`config.mk`:
```
export PLATFORM = ihp-sg13g2
export DESIGN_NAME = redop_seq_ctrl
export DESIGN_NICKNAME = d
export VERILOG_FILES = /design/src/rtl/redop_seq_ctrl.sv
export SDC_FILE = /design/constraint.sdc
export NUM_CORES = 1
export LEC_CHECK = 0
export BUFFER_PORTS_ARGS = -buffer_cell sg13g2_buf_4
export CELL_PAD_IN_SITES_DETAIL_PLACEMENT = 0
export CELL_PAD_IN_SITES_GLOBAL_PLACEMENT = 1
export CORE_MARGIN = 22
export CORE_UTILIZATION = 44
export CTS_BUF_LIST = sg13g2_buf_16
export DETAILED_ROUTE_END_ITERATION = 7
export GPL_ROUTABILITY_DRIVEN = 0
export MAX_ROUTING_LAYER = Metal4
export PLACE_DENSITY_LB_ADDON = 0.1
export SLEW_MARGIN = 20
export SYNTH_ARGS = -nofsm -noshare
export SYNTH_HDL_FRONTEND = slang
export SYNTH_SLANG_ARGS = --single-unit
```
`constraint.sdc`:
```
create_clock -name clk -period 1.3 [get_ports clk]
set_clock_uncertainty 0.15 [all_clocks]
set_input_delay 0.065 -clock clk [delete_from_list [all_inputs] [get_ports clk]]
set_output_delay 0.065 -clock clk [all_outputs]
set_load 0.01 [all_outputs]
```
`src/rtl/redop_seq_ctrl.sv`:
```
// Multi-cycle reduction sequencer: folds a DATA_W operand CHUNK_W bits per cycle (&,|,~&,~|,^,~^).
// Optional build macro REDOP_EARLY_EXIT_EN lets AND/OR-class ops leave RUN as soon as the result is decided.
module redop_seq_ctrl #(
  parameter int DATA_W  = 32,
  parameter int CHUNK_W = 4
) (
  input  logic              clk,
  input  logic              rst_n,
  input  logic              in_valid,
  output logic              in_ready,
  input  logic [DATA_W-1:0] in_data,
  input  logic [2:0]        in_op,
  output logic              out_valid,
  input  logic              out_ready,
  output logic              out_y,
  output logic              out_err,
  output logic              busy
);

  localparam int NCHUNK = (DATA_W + CHUNK_W - 1) / CHUNK_W;
  localparam int PAD_W  = NCHUNK * CHUNK_W;
  localparam int CNT_W  = $clog2(NCHUNK + 1);

  typedef enum logic [1:0] {IDLE, RUN, DONE} state_t;

  // Handshakes: a transfer happens on a rising edge where valid && ready are both high;
  // valid is never withdrawn and the payload never changes until that transfer.
  state_t             state, state_n;
  logic [PAD_W-1:0]   data_r, pad_data;
  logic [2:0]         op_r;
  logic               acc, err_r;
  logic [CNT_W-1:0]   cnt;

  logic               accept, fold_en;
  logic               in_ident, in_legal;
  logic               is_and, is_or, inv;
  logic [CHUNK_W-1:0] chunk;
  logic               fold_val, last;

  assign in_ident = (in_op == 3'd0) || (in_op == 3'd2);
  assign in_legal = (in_op <= 3'd5);
  assign is_and   = (op_r == 3'd0) || (op_r == 3'd2);
  assign is_or    = (op_r == 3'd1) || (op_r == 3'd3);
  assign inv      = (op_r == 3'd2) || (op_r == 3'd3) || (op_r == 3'd5);
  assign chunk    = data_r[CHUNK_W-1:0];
  assign last     = (cnt == CNT_W'(NCHUNK));

  // Pad the top partial chunk with the op's identity bit so it cannot affect the result.
  always_comb begin
    pad_data = {PAD_W{in_ident}};
    pad_data[DATA_W-1:0] = in_data;
  end

  always_comb begin
    fold_val = acc ^ (^chunk);
    if (is_and)     fold_val = acc & (&chunk);
    else if (is_or) fold_val = acc | (|chunk);
  end

`ifdef REDOP_EARLY_EXIT_EN
  logic early;
  assign early = (is_and && !acc) || (is_or && acc);
`endif

  always_comb begin
    state_n = state;
    accept  = 1'b0;
    fold_en = 1'b0;
    case (state)
      IDLE: begin
        if (in_valid) begin
          accept  = 1'b1;
          state_n = RUN;
        end
      end
      RUN: begin
        // An illegal op spends one cycle here so its result appears one edge after acceptance.
        if (err_r || last) state_n = DONE;
`ifdef REDOP_EARLY_EXIT_EN
        else if (early)    state_n = DONE;
`endif
        else               fold_en = 1'b1;
      end
      DONE: begin
        if (out_ready) state_n = IDLE;
      end
      default: state_n = IDLE;
    endcase
  end

  always_ff @(posedge clk or negedge rst_n) begin
    if (!rst_n) begin
      state  <= IDLE;
      data_r <= '0;
      op_r   <= 3'd0;
      acc    <= 1'b0;
      err_r  <= 1'b0;
      cnt    <= '0;
    end else begin
      state <= state_n;
      if (accept) begin
        data_r <= pad_data;
        op_r   <= in_op;
        acc    <= in_ident;
        err_r  <= !in_legal;
        cnt    <= '0;
      end else if (fold_en) begin
        data_r <= data_r >> CHUNK_W;
        acc    <= fold_val;
        cnt    <= cnt + CNT_W'(1);
      end
    end
  end

  assign in_ready  = (state == IDLE);
  assign busy      = (state != IDLE);
  assign out_valid = (state == DONE);
  assign out_err   = out_valid && err_r;
  assign out_y     = out_valid && !err_r && (acc ^ inv);

endmodule
```
==> impl_results.md, run 1 <==
* Post-Synthesis Cell Area at 3710 sq um
* PortBufs at 43
* Fraction of layout cells with a size suffix above 1 at approximately 20%
* Clock Latency Late Sink at 0.16 ns
* #FFs+latches synth at 43
* Place WS at 0.0833 ns
* Pin count of the biggest net entering global routing at 9
* Final setup vio count at 0
* Critical Path Max Stage Delay at 0.22 ns
* I/O Pins at 44
* Layout area overhead at 47.8%
* Max-cap violations at 0
* Clk slew on worst S/H paths at about 0.02 ns
* Max-fanout violation count at 0
* CTS root buf: buf_16
* Rel. slew slack at roughly nine tenths
* Total Wirelength at 7700 um
* H-tree levels at 3
* Tapcell count at 0
* Routed Antenna Nets at 0
* CP required at 1.18 ns
* Final WS setup at 0.0944 ns
* Total Neg Setup Slack at 0 ns
* Run status: completed
* CTS tree: done
* Initial detailed-routing violation count at 90
* WL per Instance at 24.0 um
* Crit path cell chain: nor2_1 > nand2_1 > nor2_2 > buf_4 > buf_2 > a22oi_1 > o21ai_1
* Hold crit path type: flip-flop to flip-flop
* Final count of pins violating max slew at 0
* Crit path max fanout at 8
* Critical path arrival at about 1.1 ns
* Grt ovf at 0
* Critical-path top delay cell: dfrbpq_1
* Initial Utilization at 44.6%
* Num CTS Buffers at 9
* Vias at 1,779
* CP Buf/Inv Count at 2
* CP Capture Type: flip-flop
* Via-to-Cell Ratio at 5.54
* Detailed-route DRC error count at 0
* Clk sinks at 43
* Total core area at 8320 sq um
* Yosys warns at 1
* Worst vdd ir at 0.0118 V
* Height of the die at about 140 um
* Crit path time final at 1.21 ns
* Worst Path Class, Setup: flip-flop to flip-flop
* Fillcell total at ~400
* Most frequent cells in the layout: buf_4 (45), dfrbpq_1 (43), o21ai_1 (40)
* Max Clk Rate at 829 MHz
* RSZ-0062 raised after global routing: false
* Final net count at 357
* Syn Area/Cell at roughly 18 sq um
* Crit-path leading delay family: simple AND/OR/NAND/NOR gates
* Die width at 136 um
* Worst Tran Pin Value at between 0.2 and 0.25 ns
* CTS max path bufs at 2
* Final Power at 6.22 mW
* Seq/Total Area, Yosys at 56.8%
* Standard-cell row count at 24
* Unique cell type count in the Yosys netlist at 27
* GRT Overall Usage at 8.41%
* Die area at approximately 18,000 sq um
* Number of global-route vias before repair at roughly 1,900
* First-pass GRT wire length at between 10,000 and 15,000 um
* Most common cell after layout, fill and taps aside: buf_4
* Post-synthesis cell count at ~210
* Post-CTS setup buffers at 0
* Final period util at roughly 93%
* Ant. Diodes at 0
* Syn_nets at ~250
* TritonRoute pass-1 iters at 4
* Leakage at 226 nW
* Power density over the cells at 1130 nW/um^2
* Final Hold Fails at 0
* Startpoint Class: flip-flop
* Post-detail-place hpwl at around 5500 um
* Initial antenna violation count at 0
worst register-to-register path: stages, from the launching register on:
cell and delay, ns:
dfrbpq_1 0.22, nor2_1 0.12, nand2_1 0.11, nor2_2 0.07
buf_4 0.13, buf_2 0.13, a22oi_1 0.10, o21ai_1 0.05
cell families (layout without fill, tap and decap cells):
kind of cell / count (synthesis) / after routing / synth area share [%]
AND/OR/NAND/NOR: 32 / 32 / 7.97
flip-flops: 43 / 43 / 56.8
XOR/XNOR: 7 / 7 / 2.74
AO/OA/AOI/OAI: 72 / 72 / 19.1
multiplexers: 9 / 9 / 4.40
buffers and inverters: 45 / 158 / 9.00
power breakdown:
part | internal (mW) | switching, mW | total, mW
Sequential | 2.71 | 0.277 | 2.99
Clock | 1.02 | 0.425 | 1.44
Combinational | 0.888 | 0.910 | 1.80
registers in the layout, indices dropped and copies added (netlist names):
signal	cells
state	2
err_r	1
cnt	4
op_r	3
data_r	32
acc	1
cells in the mapped netlist:
cell | number | area (sq um)
dfrbpq_1 | 43 | 2110
and2_1 | 1 | 9.07
nand2_1 | 6 | 43.5
nor4_2 | 1 | 21.8
inv_1 | 33 | 180
buf_4 | 4 | 58.1
a21oi_1 | 3 | 27.2
nor2_1 | 6 | 43.5
buf_1 | 3 | 21.8
a22oi_1 | 27 | 293
xnor2_1 | 6 | 87.1
or2_1 | 3 | 27.2
nor4_1 | 2 | 21.8
a221oi_1 | 1 | 14.5
nor2b_1 | 4 | 36.3
mux2_1 | 9 | 163
buf_8 | 2 | 47.2
nor3_1 | 2 | 18.1
xor2_1 | 1 | 14.5
nand4_1 | 2 | 21.8
a21o_1 | 1 | 12.7
or4_1 | 1 | 14.5
nand2b_1 | 1 | 9.07
buf_2 | 3 | 27.2
nand3_1 | 2 | 18.1
o21ai_1 | 40 | 363
nor2_2 | 1 | 10.9
per-stage QoR:
step           cell area, sq um  std cells  hold slack (ns)  util (%)
2_1_floorplan              3710        208           0.0106         -
3_3_place_gp               4410        269           0.0800      53.0
3_5_place_dp               4410        269           0.0830      53.0
4_1_cts                    5460        321            0.154      65.7
5_1_grt                    5480        321            0.164      65.9
6_report                   5480        321            0.151      65.9
path summary, 6_finish.rpt:
path	start	slack [ns]	cells after the start	endpoint
setup / recovery	state[1]$_DFFE_PN0P_	0.09	7	data_r[11]$_DFFE_PN0P_
hold / removal	data_r[11]$_DFFE_PN0P_	0.15	2	data_r[11]$_DFFE_PN0P_
setup reg to reg	state[1]$_DFFE_PN0P_	0.09	7	data_r[11]$_DFFE_PN0P_
hold reg to reg	data_r[11]$_DFFE_PN0P_	0.15	2	data_r[11]$_DFFE_PN0P_
max in group asynchronous	rst_n	0.27	4	data_r[18]$_DFFE_PN0P_
min in group asynchronous	rst_n	0.33	2	data_r[3]$_DFFE_PN0P_
cell type report:
cell class                 instances  area (sq um)  area share (%)
multi-input combinational        120          1280            23.3
inverter                          33           180            3.27
timing repair buffer             111          1490            27.1
clock inverter                     5          27.2           0.496
clock buffer                       9           408            7.44
sequential                        43          2110            38.4
what timing repair did:
action	in CTS	in global routing
hold endpoints to repair	40	0
endpoints found under the setup margin	0	12
hold buffers	38	0
resized for setup	0	6
metal layers:
metal   routed length [um]  up-vias  global-route usage, %
Metal5                   0        -                      -
Metal4                 125        0                      0
Metal3                3330       20                   8.86
Metal2                4250      781                   16.2
Metal1                   -      978                      -
Note: power is estimated with default switching activity, not from simulation.
==> run 2, diff against run 1 <==
--- a/config.mk
+++ b/config.mk
@@ -15,6 +15,7 @@
 export GPL_ROUTABILITY_DRIVEN = 0
 export MAX_ROUTING_LAYER = Metal4
 export PLACE_DENSITY_LB_ADDON = 0.1
+export REMOVE_ABC_BUFFERS = 1
 export SLEW_MARGIN = 20
 export SYNTH_ARGS = -nofsm -noshare
 export SYNTH_HDL_FRONTEND = slang
==> impl_results.md, run 2 (synthesis results as in run 1) <==
* Final Power at 6.17 mW (-0.84%)
* Worst Tran Pin Value at 0.232 ns (-0.0114 ns)
* Initial Utilization at 44.6% (unchanged)
* Die width at 136 um (unchanged)
* CP Capture Type: flip-flop
* Detailed-route DRC error count at 0 (unchanged)
* Routed Antenna Nets at 0 (unchanged)
* Final setup vio count at 0 (unchanged)
* PortBufs at 43 (unchanged)
* Max reg flops at 32 (unchanged)
* Fillcell total at 403 (-1.9%)
* Finished Core Util at 65.9% (about the same)
* Leakage at 228 nW (+1.0%)
* Place WS at 0.0900 ns (+0.00670 ns)
* Fin Hold WS at 0.148 ns (-0.00346 ns)
* Reg2Reg Depth at 5 (-2)
* R2R Path Start: cnt[0]$_DFFE_PN0P_
* Clock Latency Late Sink at 0.16 ns (about the same)
* Fraction of layout cells with a size suffix above 1 at 20.2% (+0.62 points)
* Height of the die at 136 um (unchanged)
* H-tree levels at 3 (unchanged)
* Max-cap violations at 0 (unchanged)
* Critical-path top delay cell: dfrbpq_1
* Run status: completed
* Initial antenna violation count at 0 (unchanged)
* Clock power frac at 23.3% (about the same)
* CP required at 1.17 ns (about the same)
* Via-to-Cell Ratio at 5.50 (-0.67%)
* Standard-cell row count at 24 (unchanged)
* Final period util at 91.9% (-0.82 points)
* Final WS setup at 0.105 ns (+0.0106 ns)
* First-pass GRT wire length at 11,700 um (-3.8%)
* Worst Path Class, Setup: flip-flop to flip-flop
* Internal power at 4.60 mW (-0.36%)
* TritonRoute pass-1 iters at 4 (unchanged)
* Critical Path Max Stage Delay at 0.21 ns (about the same)
* Startpoint Class: flip-flop
* Max Clk Rate at 837 MHz (+0.89%)
* Hold path cells at 2 (unchanged)
* CTS max path bufs at 2 (unchanged)
* Clk sinks at 43 (unchanged)
* Largest Register: data_r
* GRT Overall Usage at 7.98% (-0.43 points)
* Worst reg-to-reg setup slack at 0.11 ns (about the same)
* Num CTS Buffers at 9 (unchanged)
* CTS tree: done
* Crit path max fanout at 8 (unchanged)
* Most frequent cells in the layout: buf_4 (44), dfrbpq_1 (43), o21ai_1 (40)
* Rel. slew slack at 90.8% (+0.46 points)
* Total core area at 8320 sq um (unchanged)
* Sw Ratio at 25.5% (-0.36 points)
* Hold crit path type: flip-flop to flip-flop
* Critical path arrival at 1.07 ns (-0.02 ns)
* Ant. Diodes at 0 (unchanged)
* Combinational share of power at 28.5% (-0.4 points)
* I/O Pins at 44 (unchanged)
* Final count of pins violating max slew at 0 (unchanged)
* Final net count at 357 (unchanged)
* Final Hold Fails at 0 (unchanged)
* Worst vdd ir at 0.00882 V (-26%)
* RSZ-0062 raised after global routing: false
* Total Wirelength at 7180 um (-6.8%)
* Hold Path Sink: data_r[12]$_DFFE_PN0P_
* Cells after DPL at 269 (unchanged)
* Tapcell count at 0 (unchanged)
* Flop pwr share at 48.2% (+0.2 points)
* P_sw at 1.58 mW (-2.2%)
* Power density over the cells at 1130 nW/um^2 (-0.78%)
* Top flop regs: data_r (32), cnt (4), op_r (3)
* WL per Instance at 22.4 um (-6.8%)
* CTS root buf: buf_16
* Hold Path Origin: data_r[12]$_DFFE_PN0P_
* Initial detailed-routing violation count at 73 (-19%)
* Die area at 18,500 sq um (unchanged)
* Grt ovf at 0 (unchanged)
* R2R Path End: data_r[4]$_DFFE_PN0P_
* Post-CTS setup buffers at 0 (unchanged)
* Clk slew on worst S/H paths at 0.02 ns (about the same)
* Crit path time final at 1.19 ns (-0.0106 ns)
* Max-fanout violation count at 0 (unchanged)
* Layout area overhead at 47.7% (about the same)
* Post-detail-place hpwl at 5350 um (-3.0%)
* Vias at 1,767 (-0.67%)
* Most common cell after layout, fill and taps aside: buf_4
* Crit path cell chain: nor4_2 > nor2_2 > or2_1 > buf_2 > o21ai_1
* Non-filler cells, final at 321 (unchanged)
* Pin count of the biggest net entering global routing at 9 (unchanged)
* Number of global-route vias before repair at 1,969 (+1.1%)
run 2: worst max-delay path: cells and delay by family (launching register included):
family / cells / cell delay (ns)
compound gates: 1 / 0.10
buf+inv: 1 / 0.16
flops: 1 / 0.21
simple gates: 3 / 0.43
run 2: stage by stage:
stage / area (sq um) / setup TNS [ns]
3_3_place_gp: 4420 / 0
2_1_floorplan: 3560 / -12.69
4_1_cts: 5480 / 0
3_5_place_dp: 4420 / 0
5_1_grt: 5480 / 0
6_report: 5480 / 0
run 2: cell type report:
class                   instances  area [sq um]  area share [%]
flip-flops and latches         43          2110            38.4
repair buffers                111          1490            27.1
multi-input cells             120          1270            23.2
clock buffers                   9           408            7.45
inverters                      33           180            3.28
clock inverters                 5          27.2           0.497
run 2: routing by layer:
| metal | up-vias | GRT usage (%) | wire [um] |
|---|---|---|---|
| Metal1 | 976 | - | - |
| Metal2 | 785 | 14.6 | 4010 |
| Metal3 | 6 | 9.03 | 3160 |
| Metal4 | 0 | 0 | 10 |
| Metal5 | - | - | 0 |
run 2: how the worst max path moves through the flow:
stage | to | slack [ns] | from
floorplan | state[0]$_DFFE_PN0P_ | -0.43 | state[0]$_DFFE_PN0P_
global placement | data_r[9]$_DFFE_PN0P_ | 0.09 | state[0]$_DFFE_PN0P_
detailed placement | data_r[9]$_DFFE_PN0P_ | 0.09 | cnt[0]$_DFFE_PN0P_
CTS | data_r[6]$_DFFE_PN0P_ | 0.08 | state[1]$_DFFE_PN0P_
global route | data_r[4]$_DFFE_PN0P_ | 0.007 | cnt[0]$_DFFE_PN0P_
finish | data_r[4]$_DFFE_PN0P_ | 0.11 | cnt[0]$_DFFE_PN0P_
run 2: repair_timing:
action | in CTS | in global routing
endpoints found under the hold margin | 40 | 0
resized for setup | 0 | 3
setup endpoints to repair | 0 | 11
hold buffers | 38 | 0
run 2: power groups by stage:
stage | Combinational, mW | Clock (mW) | Sequential, mW
floorplan | 1.09 | 0 | 2.92
global placement | 1.66 | 0 | 2.99
detailed placement | 1.68 | 0 | 2.99
CTS | 1.76 | 1.46 | 2.98
global route | 1.99 | 1.50 | 3.02
finish | 1.76 | 1.44 | 2.97
